[config.mk]
export PLATFORM = ihp-sg13g2
export DESIGN_NAME = mem_port_arbiter
export DESIGN_NICKNAME = d
export VERILOG_FILES = /design/src/rtl/mem_port_arbiter.sv
export SDC_FILE = /design/constraint.sdc
export NUM_CORES = 1
export LEC_CHECK = 0
export BUFFER_PORTS_ARGS = -buffer_cell sg13g2_buf_2
export CAP_MARGIN = 40
export CORE_MARGIN = 17
export CORE_UTILIZATION = 43
export CTS_BUF_LIST = sg13g2_buf_4 sg13g2_buf_8
export DETAILED_ROUTE_END_ITERATION = 12
export PLACE_DENSITY = 0.71
export SETUP_SLACK_MARGIN = 0.05
export SLEW_MARGIN = 20
export SYNTH_ARGS = -nofsm -noshare
export SYNTH_HDL_FRONTEND = slang
export SYNTH_SLANG_ARGS = --single-unit
[constraint.sdc]
create_clock -name clk -period 1.1 [get_ports clk]
set_input_delay 0.165 -clock clk [delete_from_list [all_inputs] [get_ports clk]]
set_output_delay 0.165 -clock clk [all_outputs]
set_load 0.02 [all_outputs]
[src/rtl/mem_port_arbiter.sv]
// -----------------------------------------------------------------------------
// mem_port_arbiter
//
// Shares the single unified instruction/data memory of the multi-cycle
// processor between the CPU port and a debug/loader port. One access is in
// flight at a time. On contention the requester that did not win last time is
// granted. Each access completes with a one-cycle ack and registered read data.
//
// The CPU controller holds its fetch/load/store state until cpu_ack, so any
// cycles spent waiting here look like ordinary stall cycles to the CPU.
//
// Parameters
//   AW       address width, both requesters and the memory
//   DW       data width
//   MEM_LAT  memory read latency in cycles (must be >= 1)
//
// Ports
//   clk                     single clock, all state updates on posedge
//   rst                     synchronous reset, active-low (0 = reset)
//   cpu_req / dbg_req       access request, held until the matching ack
//   cpu_we / dbg_we         1 = write, 0 = read
//   cpu_addr / dbg_addr     requester address
//   cpu_wdata / dbg_wdata   requester write data
//   cpu_rdata / dbg_rdata   registered read data, valid with the ack
//   cpu_ack / dbg_ack       one-cycle completion pulse
//   mem_addr / mem_wdata    memory address and write data (0 outside ACCESS)
//   mem_read / mem_write    memory strobes
//   mem_rdata               memory read data, MEM_LAT cycles after mem_read
//   busy                    1 while an access is in ACCESS or DONE
//   owner                   0 = CPU, 1 = debug; 0 whenever busy = 0
// -----------------------------------------------------------------------------
module mem_port_arbiter #(
    parameter int AW      = 12,
    parameter int DW      = 16,
    parameter int MEM_LAT = 1
) (
    input  logic          clk,
    input  logic          rst,

    input  logic          cpu_req,
    input  logic          cpu_we,
    input  logic [AW-1:0] cpu_addr,
    input  logic [DW-1:0] cpu_wdata,
    output logic [DW-1:0] cpu_rdata,
    output logic          cpu_ack,

    input  logic          dbg_req,
    input  logic          dbg_we,
    input  logic [AW-1:0] dbg_addr,
    input  logic [DW-1:0] dbg_wdata,
    output logic [DW-1:0] dbg_rdata,
    output logic          dbg_ack,

    output logic [AW-1:0] mem_addr,
    output logic [DW-1:0] mem_wdata,
    output logic          mem_read,
    output logic          mem_write,
    input  logic [DW-1:0] mem_rdata,

    output logic          busy,
    output logic          owner
);

    typedef enum logic [1:0] {
        S_IDLE   = 2'd0,
        S_ACCESS = 2'd1,
        S_DONE   = 2'd2
    } state_t;

    // Owner encoding shared by owner_q and last_owner_q.
    localparam logic OWN_CPU = 1'b0;
    localparam logic OWN_DBG = 1'b1;

    // The counter clears on entry to ACCESS and stops at MEM_LAT-1, so it
    // never wraps.
    localparam int            CW       = $clog2(MEM_LAT + 1);
    localparam logic [CW-1:0] CNT_LAST = CW'(MEM_LAT - 1);
    localparam logic [CW-1:0] CNT_ONE  = CW'(1);

    state_t        state_q,      state_d;
    logic [CW-1:0] cnt_q,        cnt_d;
    logic          last_owner_q, last_owner_d;
    logic          owner_q,      owner_d;
    logic          we_q,         we_d;
    logic [AW-1:0] addr_q,       addr_d;
    logic [DW-1:0] wdata_q,      wdata_d;
    logic [DW-1:0] cpu_rdata_q,  cpu_rdata_d;
    logic [DW-1:0] dbg_rdata_q,  dbg_rdata_d;
    logic          grant_dbg;

    // -------------------------------------------------------------------------
    // Next-state logic
    // -------------------------------------------------------------------------
    always_comb begin
        // NOTE: every signal written here gets a default first, so no path
        // leaves it unassigned and no latch is inferred.
        state_d      = state_q;
        cnt_d        = cnt_q;
        last_owner_d = last_owner_q;
        owner_d      = owner_q;
        we_d         = we_q;
        addr_d       = addr_q;
        wdata_d      = wdata_q;
        cpu_rdata_d  = cpu_rdata_q;
        dbg_rdata_d  = dbg_rdata_q;
        grant_dbg    = 1'b0;

        unique case (state_q)
            S_IDLE: begin
                if (cpu_req || dbg_req) begin
                    // Debug wins when it is alone, or when both ask and the
                    // CPU was served last.
                    grant_dbg    = dbg_req && (!cpu_req || (last_owner_q == OWN_CPU));
                    owner_d      = grant_dbg;
                    last_owner_d = grant_dbg;
                    we_d         = grant_dbg ? dbg_we    : cpu_we;
                    addr_d       = grant_dbg ? dbg_addr  : cpu_addr;
                    wdata_d      = grant_dbg ? dbg_wdata : cpu_wdata;
                    cnt_d        = '0;
                    state_d      = S_ACCESS;
                end
            end

            S_ACCESS: begin
                if (cnt_q == CNT_LAST) begin
                    // Only the value present at the end of the last ACCESS
                    // cycle is captured; writes leave both rdata registers.
                    if (!we_q) begin
                        if (owner_q == OWN_DBG) dbg_rdata_d = mem_rdata;
                        else                    cpu_rdata_d = mem_rdata;
                    end
                    state_d = S_DONE;
                end else begin
                    cnt_d = cnt_q + CNT_ONE;
                end
            end

            S_DONE: begin
                // A request still high here is only looked at again in IDLE.
                state_d = S_IDLE;
            end

            default: begin
                state_d = S_IDLE;
            end
        endcase
    end

    // -------------------------------------------------------------------------
    // State registers
    // -------------------------------------------------------------------------
    always_ff @(posedge clk) begin
        // NOTE: registers use non-blocking assignments so every flop samples
        // the pre-edge values, independent of statement order.
        if (!rst) begin
            state_q      <= S_IDLE;
            cnt_q        <= '0;
            last_owner_q <= OWN_DBG;
            owner_q      <= OWN_CPU;
            we_q         <= 1'b0;
            addr_q       <= '0;
            wdata_q      <= '0;
            cpu_rdata_q  <= '0;
            dbg_rdata_q  <= '0;
        end else begin
            state_q      <= state_d;
            cnt_q        <= cnt_d;
            last_owner_q <= last_owner_d;
            owner_q      <= owner_d;
            we_q         <= we_d;
            addr_q       <= addr_d;
            wdata_q      <= wdata_d;
            cpu_rdata_q  <= cpu_rdata_d;
            dbg_rdata_q  <= dbg_rdata_d;
        end
    end

    // -------------------------------------------------------------------------
    // Outputs (decoded from registered state only)
    // -------------------------------------------------------------------------
    logic in_access;
    logic in_done;

    assign in_access = (state_q == S_ACCESS);
    assign in_done   = (state_q == S_DONE);

    // The address and data buses stay at 0 outside ACCESS.
    assign mem_addr  = in_access ? addr_q  : '0;
    assign mem_wdata = in_access ? wdata_q : '0;
    assign mem_read  = in_access && !we_q;
    // A write is strobed once, in the first ACCESS cycle.
    assign mem_write = in_access && we_q && (cnt_q == '0);

    assign cpu_ack   = in_done && (owner_q == OWN_CPU);
    assign dbg_ack   = in_done && (owner_q == OWN_DBG);
    assign cpu_rdata = cpu_rdata_q;
    assign dbg_rdata = dbg_rdata_q;

    assign busy      = in_access || in_done;
    assign owner     = busy && owner_q;

endmodule
==> flow_metrics.env, run 1 <==
export IMPL_die_area_um2=24670
export IMPL_netlist_instances=387
export IMPL_p_leak_nw=393.3
export IMPL_io_pins=144
export IMPL_path_common_cell="buf_8"
export IMPL_max_freq_mhz=828.9
export IMPL_finClkSkew_ps=3.977
export IMPL_finalHoldViolCount=0
export IMPL_ctsHoldBuffers=0
export IMPL_yosysTopAreaCell="dfrbpq_1"
export IMPL_fillers=758
export IMPL_area_growth_pct=47.35
export IMPL_crit_arrival_ps=1040
export IMPL_synth_top_cell_area_share=0.4889
export IMPL_drt_wirelength_per_cell_um=23.72
export IMPL_worstPathMaxFanout=8
export IMPL_crit_chain="nand2b_1 -> buf_8 -> buf_16 -> buf_8 -> nor2_2 -> buf_2"
export IMPL_post_route_drc_count=0
export IMPL_hpwl_mm=12.73
export IMPL_drt_pre_antenna_iters=4
export IMPL_crit_type="flop to output port"
export IMPL_io_buffers=143
export IMPL_ys_flop_type="dfrbpq_1"
export IMPL_violations="fanout limit, setup timing"
export IMPL_nWellTaps=0
export IMPL_grt_pass1_wl_mm=23.88
export IMPL_timing_setup_tns_ps=-2287
export IMPL_max_stage_delay_ps=180
export IMPL_yosysMostFrequentCell="and2_1"
export IMPL_slew_headroom=0.9252
export IMPL_worst_setup_path_end_kind="output port"
export IMPL_totalWireLength_mm=15.91
export IMPL_synth_cell_types=19
export IMPL_diodes=0
export IMPL_critPathSlowestCell="dfrbpq_2"
export IMPL_critPathBufInv=4
export IMPL_via_per_inst=5.204
export IMPL_cts_root_buf="buf_4"
export IMPL_synth_area_um2=6514
export IMPL_worst_pin_slew_ps=187.6
export IMPL_yosys_warnings=1
export IMPL_drv_fanout=1
export IMPL_layout_min_cycle_time_ps=1206
export IMPL_worst_path_dominant_cell_family="buffers and inverters"
export IMPL_syn_avg_cell_area_um2=16.83
export IMPL_route_antenna_remaining_nets=0
export IMPL_grt_pass1_vias=3659
export IMPL_worst_hold_path_type="primary input to flop"
export IMPL_crit_path_start_kind="flop"
export IMPL_cp_required_ps=940
export IMPL_place_congestion=0.5668
export IMPL_num_vias=3492
export IMPL_slew_viol_final=0
export IMPL_timing_hold_ws_ps=18.59
export IMPL_die_w_um=157.1
export IMPL_rows=32
export IMPL_rsz0062_at_grt="yes"
export IMPL_track_usage=0.08557
export IMPL_drtIter0Drc=171
export IMPL_grt_ovfl_total=0
export IMPL_seq_area_frac_synth=0.4889
export IMPL_cts_num_sinks=65
export IMPL_die_h_um=157.1
export IMPL_maxCapViolCount=0
export IMPL_fin_ws_ps=-106.4
export IMPL_max_vdd_ir_drop_v=0.01677
export IMPL_status="finished with violations"
export IMPL_synth_area_top_cells="dfrbpq_1 49%, a221oi_1 13%, and2_1 11%"
export IMPL_clock_latency_ps=330
export IMPL_coreArea_um2=14810
export IMPL_power_density_nw_per_um2=657.3
export IMPL_tritoncts="done"
export IMPL_finalSetupViolations=32
export IMPL_numCtsBuffers=17
export IMPL_grt_max_degree=17
export IMPL_clock_path_buffers=2
export IMPL_fin_crit_sh=1.097
export IMPL_drive_gt1_frac=0.3502
export IMPL_antenna_found_initial=0
export IMPL_h_tree_depth=4
export IMPL_ys_top_cells_by_count="78 x and2_1, 65 x dfrbpq_1, 58 x a221oi_1"
export IMPL_synth_seq_cells=65
export IMPL_initial_core_util=0.4400
export IMPL_power_w=0.006309
export IMPL_nNetsFinal=736
export IMPL_path_clk_slew_ps=30
==> routing by layer <==
metal	vias to the layer above	wire, um	GRT usage
Metal1	1909	-	-
Metal2	1509	8371	0.2128
Metal3	74	7149	0.1375
Metal4	0	391	0
Metal5	-	0	0
==> cell usage in the layout (no fill, tap or decap) <==
cell | synthesis | layout
a21oi_1 | 2 | 1
a21oi_2 | 0 | 1
a221oi_1 | 58 | 58
and2_1 | 78 | 77
and2_2 | 0 | 1
buf_1 | 34 | 47
buf_16 | 0 | 1
buf_2 | 5 | 155
buf_4 | 1 | 6
buf_8 | 2 | 38
dfrbpq_1 | 65 | 63
dfrbpq_2 | 0 | 2
inv_1 | 33 | 48
mux2_1 | 32 | 32
nand2_1 | 2 | 2
nand2b_1 | 2 | 1
nand2b_2 | 0 | 1
nand3_1 | 1 | 1
nor2_1 | 35 | 8
nor2_2 | 0 | 27
nor3_2 | 2 | 2
o21ai_1 | 31 | 31
or2_1 | 2 | 1
or2_2 | 0 | 1
or3_1 | 1 | 1
tiehi | 1 | 65
==> sequential cells by signal (all words and copies together), names as in the netlist <==
| name | cells |
|---|---|
| dbg_rdata | 16 |
| owner_q | 1 |
| wdata_q | 16 |
| we_q | 1 |
| last_owner_q | 1 |
| cpu_rdata | 16 |
| addr_q | 12 |
| state_q | 2 |
==> worst min-delay path, stage by stage <==
cell,delay (ps)
buf_2,60
o21ai_1,40
a221oi_1,50
==> cells by family (layout without fill, tap and decap cells) <==
group | Yosys count | after routing | share of synthesized area
and+or+nand+nor | 123 | 123 | 0.1638
AOI/OAI and AO/OA | 91 | 91 | 0.1752
buffers and inverters | 75 | 295 | 0.08189
DFF | 65 | 65 | 0.4889
muxes | 32 | 32 | 0.08914
other | 1 | 65 | 0.001114
==> through the flow <==
step | cells | worst slack (ps) | instance area, um2 | utilization
after floorplan | 451 | 107.2 | 6978 | -
after global placement | 625 | 34.06 | 8535 | 0.5765
after detailed placement | 625 | 12.16 | 8535 | 0.5765
after CTS | 659 | -117.4 | 9255 | 0.6251
after global routing | 671 | -185.4 | 9598 | 0.6483
final | 671 | -106.4 | 9598 | 0.6483
==> power by group <==
part / switching [W] / internal (W)
sequential: 0.0000406 / 0.00342
combinational: 0.000522 / 0.000500
clock: 0.000694 / 0.00113
==> cell type report <==
| class | count | area (um2) | share of cell area |
|---|---|---|---|
| Clock inverter | 15 | 81.65 | 0.008507 |
| Multi-Input combinational cell | 246 | 2901 | 0.3023 |
| Clock buffer | 17 | 391.9 | 0.04083 |
| Inverter | 33 | 179.6 | 0.01871 |
| Timing Repair Buffer | 230 | 2384 | 0.2484 |
| Tie cell | 65 | 471.7 | 0.04915 |
| Sequential cell | 65 | 3188 | 0.3321 |
==> path summary, 6_finish.rpt <==
| kind | from | endpoint | slack (ps) | depth (start not counted) |
|---|---|---|---|---|
| setup / recovery | state_q[1]$_SDFFE_PN0P_ | mem_wdata[13] | -110 | 6 |
| hold / removal | cpu_wdata[9] | wdata_q[9]$_SDFFE_PN0P_ | 20 | 3 |
| setup reg to reg | state_q[1]$_SDFFE_PN0P_ | wdata_q[13]$_SDFFE_PN0P_ | -30 | 6 |
| hold reg to reg | addr_q[10]$_SDFFE_PN0P_ | addr_q[10]$_SDFFE_PN0P_ | 310 | 2 |
==> what timing repair did <==
| action | in CTS | in global routing |
|---|---|---|
| setup buffers | 2 | 12 |
| gates resized for setup | 42 | 43 |
| gates cloned | 0 | 0 |
| endpoints found under the setup margin | 32 | 80 |
| pin swaps | 2 | 23 |
No activity file was read; power rests on OpenSTA's default activity.
==> run 2, diff against run 1 <==
CORE_UTILIZATION = 52   (was 43)
PLACE_DENSITY = 0.83   (was 0.71)
==> flow_metrics.env, run 2 (synthesis gave the netlist of run 1 again) <==
export IMPL_status="finished with violations"
export IMPL_violations="fanout limit, setup timing"
export IMPL_worst_pin_slew_ps=189.1
export IMPL_wl_metal4_um=656
export IMPL_finalHoldViolCount=0
export IMPL_clock_latency_ps=330
export IMPL_numCtsBuffers=17
export IMPL_place_congestion=0.5684
export IMPL_cts_root_buf="buf_4"
export IMPL_drive_gt1_frac=0.3516
export IMPL_rsz0062_at_grt="yes"
export IMPL_die_area_um2=21290
export IMPL_drv_fanout=1
export IMPL_metal3_length_mm=7.014
export IMPL_coreArea_um2=12210
export IMPL_finClkSkew_ps=3.320
export IMPL_die_h_um=145.9
export IMPL_r2r_end="wdata_q[2]$_SDFFE_PN0P_"
export IMPL_slew_headroom=0.9246
export IMPL_path_clk_slew_ps=30
export IMPL_fin_crit_sh=1.091
export IMPL_route_antenna_remaining_nets=0
export IMPL_p_leak_nw=241.0
export IMPL_h_tree_depth=4
export IMPL_grt_ovfl_total=0
export IMPL_nWellTaps=0
export IMPL_power_density_nw_per_um2=650.6
export IMPL_hpwl_mm=12.43
export IMPL_crit_type="flop to output port"
export IMPL_diodes=0
export IMPL_final_common_cell="buf_2"
export IMPL_cp_required_ps=940
export IMPL_layout_min_cycle_time_ps=1201
export IMPL_reg2reg_setup_slack_ps=10
export IMPL_post_route_drc_count=0
export IMPL_grt_pass1_vias=3765
export IMPL_wl_metal2_mm=8.576
export IMPL_worst_setup_path_end_kind="output port"
export IMPL_maxCapViolCount=0
export IMPL_tritoncts="done"
export IMPL_max_vdd_ir_drop_v=0.01022
export IMPL_layout_common_cells="149 x buf_2, 78 x and2_1, 65 x tiehi"
export IMPL_num_vias=3635
export IMPL_crit_path_start_kind="flop"
export IMPL_worstHoldPathCells=3
export IMPL_totalWireLength_mm=16.26
export IMPL_nNetsFinal=742
export IMPL_clock_path_buffers=2
export IMPL_io_buffers=143
export IMPL_hold_end="wdata_q[12]$_SDFFE_PN0P_"
export IMPL_worstPathMaxFanout=5
export IMPL_dpl_worst_slack_ps=0.4661
export IMPL_fin_ws_ps=-100.5
export IMPL_io_pins=144
export IMPL_max_freq_mhz=833.0
export IMPL_crit_arrival_ps=1040
export IMPL_drt_wirelength_per_cell_um=24.01
export IMPL_grt_pass1_wl_mm=24.34
export IMPL_finalSetupViolations=32
export IMPL_r2r_start="state_q[1]$_SDFFE_PN0P_"
export IMPL_rows=29
export IMPL_grt_max_degree=17
export IMPL_power_w=0.006412
export IMPL_track_usage=0.1002
export IMPL_antenna_found_initial=0
export IMPL_ff2ff_path_depth=7
export IMPL_slew_viol_final=0
export IMPL_hold_start="cpu_wdata[12]"
export IMPL_drt_pre_antenna_iters=4
export IMPL_timing_hold_ws_ps=20.81
export IMPL_area_growth_pct=51.31
export IMPL_cts_num_sinks=65
export IMPL_initial_core_util=0.5336
export IMPL_worst_hold_path_type="primary input to flop"
export IMPL_via_per_inst=5.369
export IMPL_die_w_um=145.9
export IMPL_drtIter0Drc=319
-- run 2: worst max-delay path by stage --
| stage | to | depth (start not counted) | slack, ps | from |
|---|---|---|---|---|
| after floorplan | cpu_rdata[12]$_SDFFE_PN0P_ | 5 | 110 | state_q[1]$_SDFFE_PN0P_ |
| after global placement | mem_addr[10] | 5 | 10 | state_q[1]$_SDFFE_PN0P_ |
| after detailed placement | mem_addr[10] | 5 | 0.5 | state_q[1]$_SDFFE_PN0P_ |
| after CTS | mem_wdata[8] | 5 | -130 | state_q[1]$_SDFFE_PN0P_ |
| after global routing | busy | 5 | -180 | state_q[1]$_SDFFE_PN0P_ |
| final | mem_wdata[1] | 5 | -100 | state_q[1]$_SDFFE_PN0P_ |
-- run 2: area by class of cell --
type	instances	area, um2
Tie cell	65	471.7
Inverter	33	179.6
Clock buffer	17	391.9
Sequential cell	65	3188
Fill cell	458	2351
Timing Repair Buffer	236	2635
Multi-Input combinational cell	246	2908
Clock inverter	15	81.65
-- run 2: report_power, final --
part | internal (W) | switching, W | total, W
clock | 0.00114 | 0.000712 | 0.00185
combinational | 0.000560 | 0.000546 | 0.00111
sequential | 0.00342 | 0.0000421 | 0.00346
total | 0.00511 | 0.00130 | 0.00641
-- run 2: worst max-delay path, stage by stage, from the launching register on --
cell      delay [ps]
dfrbpq_2         190
nand2b_2         140
buf_8            110
buf_1             80
nor2_2            70
buf_2            110
-- run 2: timing repair --
| item | in CTS | in global routing |
|---|---|---|
| setup buffers | 9 | 19 |
| gates resized for setup | 17 | 85 |
| setup endpoints to repair | 33 | 78 |
| hold buffers | 0 | 2 |
| endpoints found under the hold margin | 0 | 2 |
| pin swaps | 1 | 23 |
-- run 2: routing by layer --
layer   vias up  global-route usage  share of wire
Metal5        -                   0        0.00037
Metal4        2            0.001951          0.040
Metal3      120              0.1555           0.43
Metal2     1602              0.2561           0.53
Metal1     1911                   -              -
-- run 2: through the flow --
| stage | cells | util | cell area, um2 | setup TNS (ps) |
|---|---|---|---|---|
| after floorplan | 451 | - | 6978 | 0 |
| after global placement | 621 | 0.6969 | 8508 | 0 |
| after detailed placement | 621 | 0.6969 | 8508 | 0 |
| after CTS | 662 | 0.7458 | 9105 | -2973 |
| after global routing | 677 | 0.8074 | 9856 | -4835 |
| final | 677 | 0.8074 | 9856 | -2311 |
==> run 3, diff against run 2 <==
ABC_AREA = 1   (was unset)
==> flow_metrics.env, run 3 <==
export IMPL_grt_pass1_vias=3951
export IMPL_cts_num_sinks=65
export IMPL_initial_core_util=0.5367
export IMPL_die_h_um=146.7
export IMPL_maxCapViolCount=0
export IMPL_rsz0062_at_grt="yes"
export IMPL_place_congestion=0.5834
export IMPL_power_density_nw_per_um2=678.8
export IMPL_io_pins=144
export IMPL_slew_headroom=0.9259
export IMPL_drt_pre_antenna_iters=4
export IMPL_nNetsFinal=814
export IMPL_h_tree_depth=4
export IMPL_yosysMostFrequentCell="nor2b_1"
export IMPL_finClkSkew_ps=4.499
export IMPL_cp_required_ps=940
export IMPL_final_common_cell="buf_2"
export IMPL_max_vdd_ir_drop_v=0.01664
export IMPL_crit_type="flop to output port"
export IMPL_yosysTopAreaCell="dfrbpq_1"
export IMPL_hold_start="rst"
export IMPL_reg2reg_setup_slack_ps=70
export IMPL_numCtsBuffers=17
export IMPL_finalHoldViolCount=0
export IMPL_drt_wirelength_per_cell_um=22.57
export IMPL_crit_path_start_kind="flop"
export IMPL_syn_avg_cell_area_um2=13.88
export IMPL_drv_fanout=1
export IMPL_r2r_end="cpu_rdata[12]$_SDFFE_PN0P_"
export IMPL_io_buffers=143
export IMPL_synth_area_um2=6608
export IMPL_hpwl_mm=12.61
export IMPL_num_vias=3867
export IMPL_coreArea_um2=12310
export IMPL_layout_min_cycle_time_ps=1154
export IMPL_track_usage=0.1036
export IMPL_p_leak_nw=245.6
export IMPL_die_w_um=146.7
export IMPL_antenna_found_initial=0
export IMPL_status="finished with violations"
export IMPL_finalSetupViolations=31
export IMPL_violations="fanout limit, setup timing"
export IMPL_synth_seq_cells=65
export IMPL_drtIter0Drc=261
export IMPL_fillers=518
export IMPL_grt_ovfl_total=0
export IMPL_die_area_um2=21530
export IMPL_netlist_instances=476
export IMPL_path_clk_slew_ps=30
export IMPL_rows=29
export IMPL_fin_ws_ps=-53.90
export IMPL_crit_arrival_ps=990
export IMPL_timing_setup_tns_ps=-1054
export IMPL_startpoint="state_q[1]$_SDFFE_PN0P_"
export IMPL_ys_top_cells_by_count="90 x nor2b_1, 69 x nand2_1, 65 x dfrbpq_1"
export IMPL_synth_cell_types=19
export IMPL_dpl_worst_slack_ps=16.88
export IMPL_synth_top_cell_area_share=0.4819
export IMPL_totalWireLength_mm=16.90
export IMPL_worst_setup_path_end_kind="output port"
export IMPL_dp_cells=703
export IMPL_ff2ff_path_depth=8
export IMPL_fin_crit_sh=1.049
export IMPL_diodes=0
export IMPL_grt_max_degree=17
export IMPL_worst_pin_slew_ps=185.8
export IMPL_worst_hold_path_type="primary input to flop"
export IMPL_slew_viol_final=0
export IMPL_max_freq_mhz=866.6
export IMPL_tritoncts="done"
export IMPL_r2r_start="state_q[1]$_SDFFE_PN0P_"
export IMPL_worstSetupEndpoint="mem_addr[5]"
export IMPL_ys_flop_type="dfrbpq_1"
export IMPL_via_per_inst=5.163
export IMPL_post_route_drc_count=0
export IMPL_worstPathMaxFanout=5
export IMPL_drive_gt1_frac=0.3258
export IMPL_layout_common_cells="144 x buf_2, 65 x tiehi, 64 x nand2_1"
export IMPL_clock_latency_ps=330
export IMPL_nWellTaps=0
export IMPL_yosys_warnings=1
export IMPL_area_growth_pct=46.40
export IMPL_seq_area_frac_synth=0.4819
export IMPL_stdcell_count=749
export IMPL_synth_area_top_cells="dfrbpq_1 48%, nor2b_1 12%, nand3_1 8.5%"
export IMPL_clock_path_buffers=2
export IMPL_grt_pass1_wl_mm=25.27
export IMPL_route_antenna_remaining_nets=0
export IMPL_cts_root_buf="buf_4"
-- run 3: critical path, stage by stage, from the launching register on --
cell	delay (ps)
dfrbpq_2	190
inv_2	30
nand2_2	80
buf_8	110
buf_8	70
nor2b_2	80
buf_8	100
-- run 3: per-layer routing --
layer	wire [um]	GRT usage	vias up
Metal5	0	0	-
Metal4	725	0	0
Metal3	6891	0.1576	127
Metal2	9284	0.2700	1728
Metal1	-	-	2012
-- run 3: per-stage QoR --
stage / hold WS [ps] / area (um2) / util / power (W)
global placement: 317.0 / 8484 / 0.6891 / 0.004454
CTS: 63.33 / 9324 / 0.7573 / 0.006452
detailed placement: 326.2 / 8484 / 0.6891 / 0.004482
global route: 62.60 / 9674 / 0.7857 / 0.006839
finish: 75.84 / 9674 / 0.7857 / 0.006567
floorplan: 296.0 / 7073 / - / 0.004149
-- run 3: logic make-up (layout without fill, tap and decap cells) --
family	after synthesis	after routing	synth area share
buffers and inverters	56	265	0.06562
AND/OR/NAND/NOR	322	322	0.4075
other	1	65	0.001098
AO/OA/AOI/OAI	32	32	0.04393
flip-flops	65	65	0.4819
-- run 3: area by class of cell --
class | instances | area [um2] | area share
clock buffer | 17 | 391.9 | 0.04051
clock inverter | 15 | 81.65 | 0.008440
inverter | 20 | 117.9 | 0.01219
multi-input combinational | 354 | 3124 | 0.3230
sequential | 65 | 3190 | 0.3297
tie | 65 | 471.7 | 0.04876
timing repair buffer | 213 | 2297 | 0.2374
-- run 3: what timing repair did --
action | 4_1_cts | 5_1_grt
gates resized for setup | 51 | 58
endpoints found under the setup margin | 34 | 92
setup buffers | 7 | 7
pin swaps | 3 | 2
hold buffers | 0 | 0
-- run 3: report_power, final --
part | internal, W | switching (W)
clock | 0.00113 | 0.000719
combinational | 0.000617 | 0.000571
sequential | 0.00345 | 0.0000767
total | 0.00520 | 0.00137
-- run 3: worst min-delay path by stage --
stage	to	cells after the start
floorplan	last_owner_q$_SDFFE_PN1P_	2
global placement	last_owner_q$_SDFFE_PN1P_	2
detailed placement	addr_q[7]$_SDFFE_PN0P_	2
CTS	dbg_rdata[6]$_SDFFE_PN0P_	3
global route	dbg_rdata[6]$_SDFFE_PN0P_	3
finish	dbg_rdata[6]$_SDFFE_PN0P_	3
